The PDK used here is ASAP7 with modified .lib files: the timing, capacitance and power values were changed, while the .lef, .gds and wire RC files are unchanged. All results below are for the modified .lib, and differ from what the original PDK gives.

**config.mk**
```make
export PLATFORM = asap7
export DESIGN_NAME = vga_timing_gen
export DESIGN_NICKNAME = d
export VERILOG_FILES = /design/src/rtl/vga_timing_gen.sv
export SDC_FILE = /design/constraint.sdc
export NUM_CORES = 1
export LEC_CHECK = 0
export BC_NLDM_LIB_FILES = /design/modified/asap7sc7p5t_AO_RVT_FF_nldm_211120.lib /design/modified/asap7sc7p5t_INVBUF_RVT_FF_nldm_220122.lib /design/modified/asap7sc7p5t_OA_RVT_FF_nldm_211120.lib /design/modified/asap7sc7p5t_SIMPLE_RVT_FF_nldm_211120.lib /design/modified/asap7sc7p5t_SEQ_RVT_FF_nldm_220123.lib
export BUFFER_PORTS_ARGS = -buffer_cell BUFx2_ASAP7_75t_R
export CORE_MARGIN = 1.2
export CORE_UTILIZATION = 56
export CORNER = BC
export CTS_BUF_LIST = BUFx4_ASAP7_75t_R BUFx8_ASAP7_75t_R
export DETAILED_ROUTE_END_ITERATION = 7
export MAX_ROUTING_LAYER = M5
export PLACE_DENSITY_LB_ADDON = 0.12
export REMOVE_ABC_BUFFERS = 1
export SLEW_MARGIN = 20
export SYNTH_ARGS = -nofsm -noshare
export SYNTH_HDL_FRONTEND = slang
export SYNTH_SLANG_ARGS = --single-unit
```
**constraint.sdc**
```tcl
# times in ps, capacitances in fF
create_clock -name clk_in -period 780 [get_ports clk_in]
set_clock_uncertainty 15 [all_clocks]
set_input_delay 117 -clock clk_in [delete_from_list [all_inputs] [get_ports clk_in]]
set_output_delay 117 -clock clk_in [all_outputs]
set_load 2 [all_outputs]
```
**src/rtl/vga_timing_gen.sv**
```systemverilog
// Raster timing generator (default 640x480@60): registered syncs, data-enable, coordinates and strobes.
// Define TEST_PATTERN_EN to add the rgb port with an 8-bar colour source.
module vga_timing_gen #(
    parameter int H_ACTIVE = 640,
    parameter int H_FP     = 16,
    parameter int H_SYNC   = 96,
    parameter int H_BP     = 48,
    parameter int V_ACTIVE = 480,
    parameter int V_FP     = 10,
    parameter int V_SYNC   = 2,
    parameter int V_BP     = 33,
    parameter bit HS_POL   = 1'b0,
    parameter bit VS_POL   = 1'b0
) (
    input  logic        clk_in,
    input  logic        resetn,
    input  logic        en,
    output logic        hsync,
    output logic        vsync,
    output logic        de,
    output logic [10:0] x,
    output logic [10:0] y,
    output logic        line_start,
`ifdef TEST_PATTERN_EN
    output logic        frame_start,
    output logic [11:0] rgb
`else
    output logic        frame_start
`endif
);

    localparam int H_TOTAL = H_ACTIVE + H_FP + H_SYNC + H_BP;
    localparam int V_TOTAL = V_ACTIVE + V_FP + V_SYNC + V_BP;

    localparam logic [10:0] H_LAST   = 11'(H_TOTAL - 1);
    localparam logic [10:0] H_ACT    = 11'(H_ACTIVE);
    localparam logic [10:0] H_SYNC_S = 11'(H_ACTIVE + H_FP);
    localparam logic [10:0] H_SYNC_E = 11'(H_ACTIVE + H_FP + H_SYNC);
    localparam logic [10:0] V_LAST   = 11'(V_TOTAL - 1);
    localparam logic [10:0] V_ACT    = 11'(V_ACTIVE);
    localparam logic [10:0] V_SYNC_S = 11'(V_ACTIVE + V_FP);
    localparam logic [10:0] V_SYNC_E = 11'(V_ACTIVE + V_FP + V_SYNC);

    logic [10:0] r_h;
    logic [10:0] r_v;
    logic        w_h_wrap;
    logic        w_v_wrap;
    logic        w_de;
    logic        w_hs_act;
    logic        w_vs_act;

    assign w_h_wrap = (r_h == H_LAST);
    assign w_v_wrap = (r_v == V_LAST);
    assign w_de     = (r_h < H_ACT) && (r_v < V_ACT);
    assign w_hs_act = (r_h >= H_SYNC_S) && (r_h < H_SYNC_E);
    assign w_vs_act = (r_v >= V_SYNC_S) && (r_v < V_SYNC_E);

    always_ff @(posedge clk_in) begin
        if (!resetn) begin
            r_h <= '0;
            r_v <= '0;
        end else if (en) begin
            if (w_h_wrap) begin
                r_h <= '0;
                r_v <= w_v_wrap ? 11'd0 : r_v + 11'd1;
            end else begin
                r_h <= r_h + 11'd1;
            end
        end
    end

    // Outputs are a registered decode of the counters, so all of them share one cycle of latency.
    always_ff @(posedge clk_in) begin
        if (!resetn) begin
            hsync       <= ~HS_POL;
            vsync       <= ~VS_POL;
            de          <= 1'b0;
            x           <= '0;
            y           <= '0;
            line_start  <= 1'b0;
            frame_start <= 1'b0;
        end else if (en) begin
            hsync       <= w_hs_act ? HS_POL : ~HS_POL;
            vsync       <= w_vs_act ? VS_POL : ~VS_POL;
            de          <= w_de;
            x           <= r_h;
            y           <= r_v;
            line_start  <= (r_h == 11'd0);
            frame_start <= (r_h == 11'd0) && (r_v == 11'd0);
        end
    end

`ifdef TEST_PATTERN_EN
    localparam logic [10:0] BAR_LAST = 11'(H_ACTIVE / 8 - 1);

    logic [10:0] r_bar_cnt;
    logic [2:0]  r_bar_idx;
    logic [11:0] w_bar_rgb;

    // Bar index tracks r_h through the active region; it wraps harmlessly in blanking where rgb is forced to 0.
    always_ff @(posedge clk_in) begin
        if (!resetn) begin
            r_bar_cnt <= '0;
            r_bar_idx <= '0;
        end else if (en) begin
            if (w_h_wrap) begin
                r_bar_cnt <= '0;
                r_bar_idx <= '0;
            end else if (r_h < H_ACT) begin
                if (r_bar_cnt == BAR_LAST) begin
                    r_bar_cnt <= '0;
                    r_bar_idx <= r_bar_idx + 3'd1;
                end else begin
                    r_bar_cnt <= r_bar_cnt + 11'd1;
                end
            end
        end
    end

    always_comb begin
        w_bar_rgb = 12'h000;
        case (r_bar_idx)
            3'd0: w_bar_rgb = 12'hFFF;
            3'd1: w_bar_rgb = 12'hFF0;
            3'd2: w_bar_rgb = 12'h0FF;
            3'd3: w_bar_rgb = 12'h0F0;
            3'd4: w_bar_rgb = 12'hF0F;
            3'd5: w_bar_rgb = 12'hF00;
            3'd6: w_bar_rgb = 12'h00F;
            default: w_bar_rgb = 12'h000;
        endcase
    end

    always_ff @(posedge clk_in) begin
        if (!resetn) begin
            rgb <= '0;
        end else if (en) begin
            rgb <= w_de ? w_bar_rgb : 12'h000;
        end
    end
`endif

endmodule

```
**asap7_excerpts/config.mk**
```make
# Some lines of asap7/config.mk
# The design's config.mk overrides what is set with ?=.
export DONT_USE_CELLS          = *x1p*_ASAP7* *xp*_ASAP7*
export DONT_USE_CELLS          += SDF* ICG*
export PLACE_DENSITY ?= 0.60
export MIN_ROUTING_LAYER       ?= M2
export MIN_CLK_ROUTING_LAYER   ?= M4
export MAX_ROUTING_LAYER       ?= M7
```
**asap7_excerpts/tech.lef**
```lef
# Some lines of asap7/lef/asap7_tech_1x_201209.lef
LAYER M1
  TYPE ROUTING ;
  DIRECTION VERTICAL ;
  PITCH 0.036 ;
  WIDTH 0.018 ;
END M1
LAYER M2
  TYPE ROUTING ;
  DIRECTION HORIZONTAL ;
  WIDTH 0.018 ;
  PITCH 0.045 0.036 ;
END M2
LAYER M3
  TYPE ROUTING ;
  DIRECTION VERTICAL ;
  PITCH 0.036 ;
  WIDTH 0.018 ;
END M3
LAYER M4
  TYPE ROUTING ;
  DIRECTION HORIZONTAL ;
  PITCH 0.048 ;
  WIDTH 0.024 ;
END M4
LAYER M5
  TYPE ROUTING ;
  DIRECTION VERTICAL ;
  PITCH 0.048 ;
  WIDTH 0.024 ;
END M5
LAYER M6
  TYPE ROUTING ;
  DIRECTION HORIZONTAL ;
  PITCH 0.064 ;
  WIDTH 0.032 ;
END M6
LAYER M7
  TYPE ROUTING ;
  DIRECTION VERTICAL ;
  PITCH 0.064 ;
  WIDTH 0.032 ;
  TYPE ROUTING ;
  DIRECTION VERTICAL ;
END M7
# Some lines of asap7/lef/asap7sc7p5t_28_R_1x_220121a.lef
SITE asap7sc7p5t
  CLASS CORE ;
  SIZE 0.054 BY 0.270 ;
END asap7sc7p5t
```
**asap7_excerpts/setRC.tcl**
```tcl
# Some lines of asap7/setRC.tcl
# Resistance in kohm and capacitance in fF, per um of wire. Final timing uses extracted values instead.
set_layer_rc -layer M2 -resistance 4.62311E-02 -capacitance 1.84542E-01
set_layer_rc -layer M3 -resistance 3.63251E-02 -capacitance 1.53955E-01
set_layer_rc -layer M4 -resistance 2.03083E-02 -capacitance 1.89434E-01
set_layer_rc -layer M5 -resistance 1.93005E-02 -capacitance 1.71593E-01
set_layer_rc -layer M6 -resistance 1.18619E-02 -capacitance 1.76146E-01
set_layer_rc -layer M7 -resistance 1.25311E-02 -capacitance 1.47030E-01
set_wire_rc -signal -resistance 3.23151E-02 -capacitance 1.73323E-01
set_wire_rc -clock -resistance 5.13971E-02 -capacitance 1.44549E-01
```
**asap7_excerpts/modified/cells.lib**
```liberty
/* Modified .lib (not the original ASAP7 values) */
/* Excerpt of the modified library that the flow read. It holds, for a selection of cell families,
   the type with the most instances after synthesis of the first run. It also covers part of the
   worst setup path after layout of the first run. Delay tables are given for some arcs of that
   path, cut to the rows and columns near its slews and loads. Where several tables fit an arc's
   edges, the slowest sets its delay; tables that set no delay on this path are left out. Further
   tables are examples, with their first few index points only. All files have the units and
   conditions of the first. Everything else is left out. */
/* /design/modified/asap7sc7p5t_AO_RVT_FF_nldm_211120.lib (modified) */
library (asap7sc7p5t_AO_RVT_FF_nldm_211120) {
  delay_model : table_lookup;
  capacitive_load_unit (1,ff);
  leakage_power_unit : "1pW";
  time_unit : "1ps";
  voltage_unit : "1V";
  input_threshold_pct_fall : 50;
  input_threshold_pct_rise : 50;
  nom_voltage : 0.77;
  output_threshold_pct_fall : 50;
  output_threshold_pct_rise : 50;
  slew_lower_threshold_pct_fall : 10;
  slew_lower_threshold_pct_rise : 10;
  slew_upper_threshold_pct_fall : 90;
  slew_upper_threshold_pct_rise : 90;
  lu_table_template (delay_template_7x7_x1) {
    variable_1 : input_net_transition;
    variable_2 : total_output_net_capacitance;
  }
  cell (AO21x1_ASAP7_75t_R) {
    area : 0.08748;
    leakage_power () {
      value : 62.3315;
    }
    pin (Y) {
      direction : output;
      function : "(A1 * A2) + (B)";
      timing () {
        related_pin : "A1";
        timing_sense : positive_unate;
        timing_type : combinational;
        cell_rise (delay_template_7x7_x1) {
          index_1 ("5, 10, 20");
          index_2 ("0.72, 1.44");
          values ( \
            "17.1046, 20.2601", \
            "18.3226, 21.4831", \
            "20.339, 23.5574" \
          );
        }
      }
    }
    pin (A1) {
      direction : input;
      capacitance : 0.520807;
      rise_capacitance : 0.520807;
      fall_capacitance : 0.513741;
    }
    pin (A2) {
      direction : input;
      capacitance : 0.532705;
      rise_capacitance : 0.532705;
      fall_capacitance : 0.532561;
    }
    pin (B) {
      direction : input;
      capacitance : 0.532949;
      rise_capacitance : 0.526527;
      fall_capacitance : 0.532949;
    }
  }
}
/* /design/modified/asap7sc7p5t_INVBUF_RVT_FF_nldm_220122.lib (modified) */
library (asap7sc7p5t_INVBUF_RVT_FF_nldm_211120) {
  lu_table_template (delay_template_7x7_x1) {
    variable_1 : input_net_transition;
    variable_2 : total_output_net_capacitance;
  }
  cell (BUFx2_ASAP7_75t_R) {
    area : 0.0729;
    leakage_power () {
      value : 72.1922;
    }
    pin (Y) {
      direction : output;
      function : "A";
      timing () {
        related_pin : "A";
        timing_sense : positive_unate;
        timing_type : combinational;
        cell_rise (delay_template_7x7_x1) {
          index_1 ("5, 10, 20");
          index_2 ("23.04, 46.08");
          values ( \
            "37.613, 64.6623", \
            "38.9774, 66.0233", \
            "41.396, 68.4386" \
          );
        }
      }
    }
    pin (A) {
      direction : input;
      capacitance : 0.577042;
      rise_capacitance : 0.577042;
      fall_capacitance : 0.576706;
    }
  }
  cell (INVx1_ASAP7_75t_R) {
    area : 0.04374;
    leakage_power () {
      value : 40.7702;
    }
    pin (Y) {
      direction : output;
      function : "!A";
    }
    pin (A) {
      direction : input;
      capacitance : 0.499113;
      rise_capacitance : 0.499085;
      fall_capacitance : 0.499113;
    }
  }
  cell (INVx3_ASAP7_75t_R) {
    area : 0.0729;
    pin (Y) {
      direction : output;
      function : "!A";
      timing () {
        related_pin : "A";
        timing_sense : negative_unate;
        timing_type : combinational;
        cell_fall (delay_template_7x7_x1) {
          index_1 ("40, 80, 160, 320");
          index_2 ("5.76, 11.52, 23.04");
          values ( \
            "21.6997, 31.7052, 46.984", \
            "27.7155, 41.0951, 61.2012", \
            "34.7188, 52.7662, 79.9042", \
            "42.3876, 66.3402, 103.009" \
          );
        }
      }
    }
    pin (A) {
      direction : input;
      capacitance : 1.4304;
      rise_capacitance : 1.42983;
      fall_capacitance : 1.4304;
    }
  }
}
/* /design/modified/asap7sc7p5t_OA_RVT_FF_nldm_211120.lib (modified) */
library (asap7sc7p5t_OA_RVT_FF_nldm_211120) {
  lu_table_template (delay_template_7x7_x1) {
    variable_1 : input_net_transition;
    variable_2 : total_output_net_capacitance;
  }
  power_lut_template (power_template_7x7_x1) {
    variable_1 : input_transition_time;
    variable_2 : total_output_net_capacitance;
  }
  cell (OA211x2_ASAP7_75t_R) {
    area : 0.11664;
    leakage_power () {
      value : 149.423;
    }
    pin (Y) {
      direction : output;
      function : "(A1 * B * C) + (A2 * B * C)";
      timing () {
        related_pin : "B";
        timing_sense : positive_unate;
        timing_type : combinational;
        when : "(A1 * A2 * C)";
        cell_fall (delay_template_7x7_x1) {
          index_1 ("20, 40");
          index_2 ("1.44, 2.88");
          values ( \
            "32.402, 35.4832", \
            "39.8493, 42.896" \
          );
        }
      }
      internal_power () {
        related_pin : "C";
        when : "(!A1 * A2 * B)";
        rise_power (power_template_7x7_x1) {
          index_1 ("5, 10");
          index_2 ("1.44, 2.88, 5.76");
          values ( \
            "0.22494, 0.23082, 0.239871", \
            "0.222854, 0.228535, 0.237664" \
          );
        }
      }
    }
    pin (A1) {
      direction : input;
      capacitance : 0.573636;
      rise_capacitance : 0.568837;
      fall_capacitance : 0.573636;
    }
    pin (A2) {
      direction : input;
      capacitance : 0.604644;
      rise_capacitance : 0.604271;
      fall_capacitance : 0.604644;
    }
    pin (B) {
      direction : input;
      capacitance : 0.463238;
      rise_capacitance : 0.463238;
      fall_capacitance : 0.456108;
    }
    pin (C) {
      direction : input;
      capacitance : 0.474097;
      rise_capacitance : 0.474097;
      fall_capacitance : 0.465491;
    }
  }
}
/* /design/modified/asap7sc7p5t_SIMPLE_RVT_FF_nldm_211120.lib (modified) */
library (asap7sc7p5t_SIMPLE_RVT_FF_nldm_250407) {
  lu_table_template (delay_template_7x7) {
    variable_1 : input_net_transition;
    variable_2 : total_output_net_capacitance;
  }
  power_lut_template (power_template_7x7) {
    variable_1 : input_transition_time;
    variable_2 : total_output_net_capacitance;
  }
  cell (AND3x1_ASAP7_75t_R) {
    area : 0.08748;
    cell_leakage_power : 49.6514;
    leakage_power () {
      value : 49.6514;
    }
    pin (Y) {
      direction : output;
      function : "(A * B * C)";
      timing () {
        related_pin : "A";
        timing_sense : positive_unate;
        timing_type : combinational;
        cell_rise (delay_template_7x7) {
          index_1 ("5, 10, 20");
          index_2 ("0.72, 1.44, 2.88");
          values ( \
            "15.8741, 18.454, 22.8594", \
            "17.1396, 19.7052, 24.1037", \
            "19.6481, 22.2272, 26.6396" \
          );
        }
      }
    }
    pin (A) {
      direction : input;
      capacitance : 0.705588;
      rise_capacitance : 0.704616;
      fall_capacitance : 0.705588;
    }
    pin (B) {
      direction : input;
      capacitance : 0.661443;
      rise_capacitance : 0.661443;
      fall_capacitance : 0.649378;
    }
    pin (C) {
      direction : input;
      capacitance : 0.69705;
      rise_capacitance : 0.69705;
      fall_capacitance : 0.684156;
    }
  }
  cell (NAND2x1_ASAP7_75t_R) {
    area : 0.08748;
    cell_leakage_power : 98.5808;
    leakage_power () {
      value : 98.5808;
    }
    pin (Y) {
      direction : output;
      function : "(!A) + (!B)";
      timing () {
        related_pin : "A";
        timing_sense : negative_unate;
        timing_type : combinational;
        cell_rise (delay_template_7x7) {
          index_1 ("5, 10, 20");
          index_2 ("0.72, 1.44");
          values ( \
            "8.53043, 10.7329", \
            "10.3334, 12.549", \
            "13.5237, 16.16" \
          );
        }
      }
      internal_power () {
        related_pin : "B";
        rise_power (power_template_7x7) {
          index_1 ("5, 10, 20");
          index_2 ("0.72, 1.44");
          values ( \
            "0.378128, 0.413417", \
            "0.344875, 0.375492", \
            "0.333119, 0.351435" \
          );
        }
      }
    }
    pin (A) {
      direction : input;
      capacitance : 0.895553;
      rise_capacitance : 0.895553;
      fall_capacitance : 0.867607;
    }
    pin (B) {
      direction : input;
      capacitance : 0.896856;
      rise_capacitance : 0.89552;
      fall_capacitance : 0.896856;
    }
  }
  cell (NOR2x1_ASAP7_75t_R) {
    area : 0.08748;
    cell_leakage_power : 61.011;
    leakage_power () {
      value : 61.011;
    }
    pin (Y) {
      direction : output;
      function : "(!A * !B)";
      timing () {
        related_pin : "A";
        timing_sense : negative_unate;
        timing_type : combinational;
        cell_rise (delay_template_7x7) {
          index_1 ("5, 10");
          index_2 ("0.72, 1.44");
          values ( \
            "10.6399, 13.6022", \
            "12.551, 15.6079" \
          );
        }
      }
    }
    pin (A) {
      direction : input;
      capacitance : 0.91513;
      rise_capacitance : 0.88431;
      fall_capacitance : 0.91513;
    }
    pin (B) {
      direction : input;
      capacitance : 0.92752;
      rise_capacitance : 0.92752;
      fall_capacitance : 0.925873;
    }
  }
  cell (OR4x1_ASAP7_75t_R) {
    area : 0.10206;
    cell_leakage_power : 64.1927;
    leakage_power () {
      value : 64.1927;
    }
    pin (Y) {
      direction : output;
      function : "(A) + (B) + (C) + (D)";
      timing () {
        related_pin : "A";
        timing_sense : positive_unate;
        timing_type : combinational;
        cell_fall (delay_template_7x7) {
          index_1 ("40, 80");
          index_2 ("5.76, 11.52, 23.04");
          values ( \
            "65.9094, 86.1356, 124.688", \
            "76.4891, 97.1546, 136.055" \
          );
        }
      }
    }
    pin (A) {
      direction : input;
      capacitance : 0.47299;
      rise_capacitance : 0.47299;
      fall_capacitance : 0.471874;
    }
    pin (B) {
      direction : input;
      capacitance : 0.441824;
      rise_capacitance : 0.433544;
      fall_capacitance : 0.441824;
    }
    pin (C) {
      direction : input;
      capacitance : 0.44088;
      rise_capacitance : 0.43176;
      fall_capacitance : 0.44088;
    }
    pin (D) {
      direction : input;
      capacitance : 0.453919;
      rise_capacitance : 0.444002;
      fall_capacitance : 0.453919;
    }
  }
  cell (OR5x1_ASAP7_75t_R) {
    area : 0.11664;
    pin (Y) {
      direction : output;
      function : "(A) + (B) + (C) + (D) + (E)";
      timing () {
        related_pin : "C";
        timing_sense : positive_unate;
        timing_type : combinational;
        cell_fall (delay_template_7x7) {
          index_1 ("20, 40, 80, 160");
          index_2 ("0.72, 1.44, 2.88");
          values ( \
            "46.438, 50.9789, 58.3424", \
            "51.1089, 55.7277, 63.1439", \
            "58.1602, 62.8864, 70.5603", \
            "69.9204, 74.9226, 82.8579" \
          );
        }
      }
    }
    pin (A) {
      direction : input;
      capacitance : 0.408485;
      rise_capacitance : 0.408485;
      fall_capacitance : 0.407114;
    }
    pin (B) {
      direction : input;
      capacitance : 0.376184;
      rise_capacitance : 0.36798;
      fall_capacitance : 0.376184;
    }
    pin (C) {
      direction : input;
      capacitance : 0.374741;
      rise_capacitance : 0.366139;
      fall_capacitance : 0.374741;
    }
    pin (D) {
      direction : input;
      capacitance : 0.375034;
      rise_capacitance : 0.365764;
      fall_capacitance : 0.375034;
    }
    pin (E) {
      direction : input;
      capacitance : 0.404387;
      rise_capacitance : 0.394527;
      fall_capacitance : 0.404387;
    }
  }
  cell (XNOR2x2_ASAP7_75t_R) {
    area : 0.16038;
    cell_leakage_power : 112.686;
    leakage_power () {
      value : 112.686;
    }
    pin (Y) {
      direction : output;
      function : "(A * B) + (!A * !B)";
      timing () {
        related_pin : "A";
        timing_sense : non_unate;
        timing_type : combinational;
        cell_rise (delay_template_7x7) {
          index_1 ("5, 10");
          index_2 ("1.44, 2.88, 5.76");
          values ( \
            "25.5044, 28.2933, 33.3004", \
            "26.9256, 29.7211, 34.7231" \
          );
        }
      }
    }
    pin (A) {
      direction : input;
      capacitance : 1.16882;
      rise_capacitance : 1.1619;
      fall_capacitance : 1.16882;
    }
    pin (B) {
      direction : input;
      capacitance : 1.09549;
      rise_capacitance : 1.09549;
      fall_capacitance : 0.991674;
    }
  }
}
/* /design/modified/asap7sc7p5t_SEQ_RVT_FF_nldm_220123.lib (modified) */
library (asap7sc7p5t_SEQ_RVT_FF_nldm_220123) {
  lu_table_template (delay_template_7x7) {
    variable_1 : input_net_transition;
    variable_2 : total_output_net_capacitance;
  }
  power_lut_template (passive_power_template_7x1) {
    variable_1 : input_transition_time;
  }
  cell (DFFHQNx1_ASAP7_75t_R) {
    area : 0.2916;
    leakage_power () {
      value : 126.586;
    }
    pin (QN) {
      direction : output;
      function : "IQN";
      timing () {
        related_pin : "CLK";
        timing_sense : non_unate;
        timing_type : rising_edge;
        cell_rise (delay_template_7x7) {
          index_1 ("5, 10");
          index_2 ("0.72, 1.44, 2.88");
          values ( \
            "45.2316, 49.6955, 56.9941", \
            "47.3393, 51.7499, 59.0567" \
          );
        }
      }
    }
    pin (CLK) {
      direction : input;
      capacitance : 0.52201;
      rise_capacitance : 0.517449;
      fall_capacitance : 0.52201;
      internal_power () {
        when : "(!D * !QN)";
        fall_power (passive_power_template_7x1) {
          index_1 ("5, 10");
          values ( \
            "0.744537, 0.738527" \
          );
        }
      }
    }
    pin (D) {
      direction : input;
      capacitance : 0.62135;
      rise_capacitance : 0.62135;
      fall_capacitance : 0.619256;
    }
    ff (IQN,IQNN) {
      clocked_on : "CLK";
      next_state : "!D";
    }
  }
}
```
# results with the modified .lib
The excerpt's cells in the synthesized netlist of the first run
Instances and area
  DFFHQNx1: count 49, total area 14.288 sq um
  INVx1: count 43, total area 1.881 sq um
  OA211x2: count 26, total area 3.033 sq um
  NAND2x1: count 26, total area 2.274 sq um
  AND3x1: count 16, total area 1.400 sq um
  OR4x1: count 11, total area 1.123 sq um
  BUFx2: count 11, total area 0.802 sq um
  NOR2x1: count 9, total area 0.787 sq um
  OR5x1: count 5, total area 0.583 sq um
  AO21x1: count 5, total area 0.437 sq um
  INVx3: count 2, total area 0.146 sq um
  XNOR2x2: count 1, total area 0.160 sq um
  types not in the excerpt (20): count 69, total area 7.494 sq um
  all cells: count 273, total area 34.409 sq um

Worst setup path after layout of the first run, arc by arc
Loads are pin plus wire capacitance. Wire resistance can move a delay away from a plain table lookup.
Launch
  kind: input port to flip-flop
  arrival at the input port: 117.0 ps
Arc by arc
  BUFx2: pins A -> Y, transitions rise -> rise, wire delay to the input 0.1 ps, input transition 0.2 ps, load capacitance 43.18 fF, cell delay 51.2 ps
  INVx3: pins A -> Y, transitions rise -> fall, wire delay to the input 19.3 ps, input transition 140.5 ps, load capacitance 6.34 fF, cell delay 34.5 ps
  OR4x1: pins A -> Y, transitions fall -> fall, wire delay to the input 0.3 ps, input transition 50.8 ps, load capacitance 8.19 fF, cell delay 76.9 ps
  OR5x1: pins C -> Y, transitions fall -> fall, wire delay to the input 0.9 ps, input transition 70.2 ps, load capacitance 1.11 fF, cell delay 58.9 ps
  OA211x2: pins B -> Y, transitions fall -> fall, wire delay to the input 0.1 ps, input transition 20.4 ps, load capacitance 0.65 fF, cell delay 30.9 ps
At the end point
  arrival time: 390.2 ps
  data required time: 802.3 ps
  setup slack: 412.1 ps

# results with the modified .lib
==> results of run 1 <==
-- cell usage in the layout, fill, tap and decap left out, drive strengths merged, types with 5 or more instances in the layout --
| master | netlist | final |
|---|---|---|
| AND2 | 7 | 7 |
| AND3 | 17 | 17 |
| AND4 | 7 | 7 |
| AND5 | 8 | 8 |
| AO21 | 6 | 6 |
| BUF | 18 | 34 |
| DFFHQN | 49 | 49 |
| INV | 45 | 48 |
| NAND2 | 26 | 26 |
| NOR2 | 9 | 9 |
| OA21 | 6 | 6 |
| OA211 | 26 | 26 |
| OAI21 | 5 | 5 |
| OR2 | 7 | 7 |
| OR3 | 8 | 8 |
| OR4 | 11 | 11 |
| OR5 | 5 | 5 |
-- routing by layer --
metal / global-route usage / share of wire / up-vias
M1: - / - / 980
M3: 0.1323 / 0.44 / 130
M7: - / 0 / -
M2: 0.1766 / 0.45 / 1271
M6: - / 0 / 0
M4: 0.02189 / 0.084 / 19
M5: 0.02151 / 0.027 / 0
-- worst paths after layout --
path             to  slack (ps)  cells after the start  startpoint
max          r_v[6]         412                      5          en
min           vsync          44                      2       vsync
max reg2reg  r_v[6]         489                      4      r_h[3]
min reg2reg   vsync          44                      2       vsync
-- cells by family after synthesis --
logic type      Yosys count  synth area share
compound gates           52            0.1767
simple gates            107            0.2953
flops                    49            0.4153
xor+xnor                  2          0.009322
buf+inv                  63            0.1034
-- cell usage after synthesis --
master / count / area, sq um
AND2x2: 7 / 0.6124
AND3x1: 16 / 1.400
AND3x2: 1 / 0.1021
AND4x1: 7 / 0.7144
AND5x1: 8 / 0.9331
AO21x1: 5 / 0.4374
AO21x2: 1 / 0.1021
AO31x2: 1 / 0.2333
AO32x1: 2 / 0.2333
AOI211x1: 1 / 0.1750
AOI21x1: 2 / 0.2333
BUFx2: 11 / 0.8019
BUFx3: 5 / 0.4374
BUFx6f: 2 / 0.2916
DFFHQNx1: 49 / 14.29
INVx1: 43 / 1.881
INVx3: 2 / 0.1458
NAND2x1: 26 / 2.274
NAND3x1: 1 / 0.1604
NOR2x1: 9 / 0.7873
NOR3x1: 1 / 0.1604
OA211x2: 26 / 3.033
OA21x2: 6 / 0.6124
OA22x2: 2 / 0.2916
OAI21x1: 5 / 0.5832
OAI22x1: 1 / 0.1458
OR2x2: 7 / 0.6124
OR3x1: 8 / 0.6998
OR4x1: 11 / 1.123
OR5x1: 5 / 0.5832
XNOR2x2: 1 / 0.1604
XOR2x2: 1 / 0.1604
-- tightest hold or removal path, stage by stage, from the launching register on --
cell and delay, ps:
DFFHQNx1 51, AND2x2 18, OAI21x1 6
-- cell type report --
class / count / share of cell area
timing repair buffer: 29 / 0.05655
sequential: 49 / 0.3822
inverter: 45 / 0.05421
clock buffer: 5 / 0.01365
multi-input combinational: 161 / 0.4431
clock inverter: 3 / 0.006630
tap: 56 / 0.04368
-- stage by stage --
step | power (mW) | util
after floorplan | 0.1151 | -
after detailed placement | 0.1225 | 0.6230
after global placement | 0.1223 | 0.6230
after CTS | 0.1699 | 0.6359
final | 0.1695 | 0.6359
after global routing | 0.1731 | 0.6359
-- where the power goes --
group	internal, mW	total, mW	switching, mW	leakage [nW]
clock	0.0188	0.0507	0.0319	0.540
combinational	0.00945	0.0184	0.00893	14.8
sequential	0.0991	0.100	0.00129	6.65
total	0.127	0.170	0.0421	22.0
-- registers in the layout, summed over array words and instances (netlist names) --
register and count:
frame_start 1, x 11, de 1, y 11
hsync 1, r_h 11, r_v 11, line_start 1
vsync 1
==> metrics.txt, run 1 <==
global-route wire length before repair 972 microns; Max-Cap Viols 0; WL M2 267 microns; Multi-input gate area 16.56 sq um; worst hold path class reg -> reg; Post-Place Setup Slack 374.2 ps; HPWL after DPL 409.1 microns; area grow syn2layout 8.643%; die area 104.8 sq um; Critical Path, Cell by Cell BUFx2 > INVx3 > OR4x1 > OR5x1 > OA211x2; register area 14.29 sq um; leakage 22.00 nW; CP max stage delay 77 ps; Buf/Inv on CP 2; Tcrit/Tclk final 0.4717; register area share after synthesis 0.4153; H-tree depth 2; Clock Tree Buf Depth 2; DR DRC count 0; NumNets Final 294; maximum VDD drop 1.230 mV; post-CTS setup repair buffer count 0; CTS clk-pin slew, worst paths 18 ps; GRT overflow 0; post-cts resize count 0; chip width 10.24 microns; Placed Area 36.63 sq um; final setup margin 412.1 ps; Final setup viols 0; die height 10.24 microns; Tightest Pin Transition 142.4 ps; WL/cell 1.707 microns; largest net degree at the start of global routing 51; number of warning messages in the yosys log 1; final wirelength 594 microns; core area 58.79 sq um; CTS tree done; fin area 37.38 sq um; gpl congestion 0.6003; Starting Density 0.5853; Vias 2400; RSZ-0062 raised after global routing false; startpoint types input port; Setup TNS 0 ps; layout cell share with drive strength beyond 1 0.3151; Max Fclk 2718 MHz; Total GRT Usage 0.09393; diode count 0; Unique masters post-synth 32; total clock sinks 49; CP delay by family, top simple AND/OR/NAND/NOR gates; Hold Worst Slack 43.59 ps; syn_area_per_cell 0.1260 sq um; final-report max-slew violation count 0; Crit. End Element flop; Hold Buf Count CTS 0; WP data required 802 ps; Filler cells 351; DR vias/cell 6.897; cells after synthesis 273; antenna-violating nets left 0; largest fanout on the critical path 50; routed wl M4 50 microns; Fin. Hold Viols 0; WP data arrival 390 ps; wire length on M3 259 microns; Initial DRC Count 59; DP Cell Count 340; synthesized area 34.41 sq um; router iterations before antenna repair 3; Clock Tree Root BUFx4; #FFs+latches synth 49; Slew HR 0.5550; pwr/cell area 4535 mW/mm^2; port buffer count 29; TritonCTS buffer count 5; Setup CP Type in -> reg; Final min period 367.9 ps; slowest CP cell OR4x1; latest clock arrival within the worst-skew pair 39 ps; Final Non-Filler Cells 348; # IOs 30; FP Rows 28; vias in the first global route 2154; status completed
Power figures use the tool's default switching activity.
==> run 2, diff against run 1 <==
clock period = 360 ps   (was 780 ps; I/O delays follow)
# results with the modified .lib
==> run 2 against run 1 <==
  * Non-clock buffer count is 4 higher
  * Clock power is 110% higher
  * Final cell count up 1.1%
  * Register-to-register slack got worse by 400 ps
  * Critical path depth shrank 1
  * Hold slack got worse by 8.0 ps
  * First-iteration DRC count up 53%
  * Design area rose by 0.78%
  * Count of clock-buffer cells in the layout did not move
  * Routed wire length shrank 2.4%
  * Core utilization is 0.50 points higher
  * Combinational power grew 120%
  * Critical path type is now reg -> reg
  * Largest power group unchanged
==> metrics.txt, run 2 (synthesis results as in run 1) <==
Initial DRC Count 90; # IOs 30; leakage 22.29 nW; WL M2 250 microns; commonest non-fill, non-tap cell in the layout DFFHQNx1; HPWL after DPL 403.2 microns; CTS tree done; RSZ-0062 raised after global routing false; wire length on M3 257 microns; pwr/cell area 9578 mW/mm^2; status completed; WP data required 371 ps; port buffer count 29; Vias 2394; Setup CP Type reg -> reg; Final setup viols 0; final wirelength 580 microns; post-CTS setup repair buffer count 0; die area 104.8 sq um; maximum VDD drop 2.517 mV; Slew HR 0.7534; Hold Buf Count CTS 0; area grow syn2layout 9.491%; Max Fclk 3653 MHz; core area 58.79 sq um; total clock sinks 49; antenna-violating nets left 0; WP data arrival 285 ps; global-route wire length before repair 961 microns; Final min period 273.8 ps; die height 10.24 microns; Max-Cap Viols 0; DR vias/cell 6.801; H-tree depth 2; most frequent cells in the layout DFFHQNx1, INVx1, BUFx2, NAND2x1, OA211x2; FP Rows 28; Total GRT Usage 0.09265; GRT overflow 0; Crit. End Element flop; routed wl M4 56 microns; latest clock arrival within the worst-skew pair 39 ps; startpoint types flop; Clock Tree Root BUFx4; NumNets Final 298; Starting Density 0.5853; chip width 10.24 microns; Final Non-Filler Cells 352; register area 14.29 sq um; post-cts resize count 0; Tightest Pin Transition 78.90 ps; diode count 0; largest fanout on the critical path 8; router iterations before antenna repair 4; DR DRC count 0; CTS clk-pin slew, worst paths 19 ps; Clock Tree Buf Depth 2; Fin. Hold Viols 0; Multi-input gate area 16.56 sq um; Tcrit/Tclk final 0.7604; largest net degree at the start of global routing 49; WL/cell 1.648 microns; TritonCTS buffer count 5; worst hold path class in -> reg; gpl congestion 0.5771; Filler cells 336; final-report max-slew violation count 0; DP Cell Count 344; Setup TNS 0 ps; layout cell share with drive strength beyond 1 0.3243; vias in the first global route 2123
run 2: worst paths after layout:
path | depth (start not counted) | startpoint | endpoint | slack (ps)
setup / recovery | 4 | r_v[4] | r_v[10] | 86
hold / removal | 3 | resetn | hsync | 36
setup reg to reg | 4 | r_v[4] | r_v[10] | 86
hold reg to reg | 2 | vsync | vsync | 42
run 2: layer usage:
metal,vias to the layer above,share of wire,track usage
M7,-,0,-
M2,1276,0.43,0.1708
M6,0,0,-
M5,0,0.028,0.02068
M1,988,-,-
M4,19,0.097,0.02588
M3,111,0.44,0.1304
run 2: power by group:
| part | internal [mW] | switching [mW] | total, mW |
|---|---|---|---|
| Combinational | 0.0199 | 0.0198 | 0.0397 |
| Clock | 0.0388 | 0.0647 | 0.104 |
| Sequential | 0.215 | 0.00270 | 0.218 |
| Total | 0.274 | 0.0872 | 0.361 |
run 2: per-stage QoR:
step	hold slack (ps)	cell area [sq um]	util	worst slack [ps]	total power [mW]
3_5_place_dp	42.25	36.97	0.6290	73.36	0.2653
4_1_cts	33.37	37.67	0.6409	87.74	0.3630
2_1_floorplan	30.84	32.88	-	82.87	0.2493
5_1_grt	34.34	37.67	0.6409	79.45	0.3704
6_report	35.56	37.67	0.6409	86.24	0.3608
3_3_place_gp	42.68	36.97	0.6290	77.58	0.2649
run 2: final cells by class:
class | count | area share
Sequential cell | 49 | 0.3793
Tap cell | 56 | 0.04334
Inverter | 45 | 0.05379
Clock inverter | 3 | 0.005031
Multi-Input combinational cell | 161 | 0.4396
Clock buffer | 5 | 0.01354
Timing Repair Buffer | 33 | 0.06540
run 2: worst max-delay path, cell delays in order (launching register included):
cell,delay (ps)
DFFHQNx1,69
OR5x1,79
OR3x1,37
OR5x1,52
OAI21x1,9
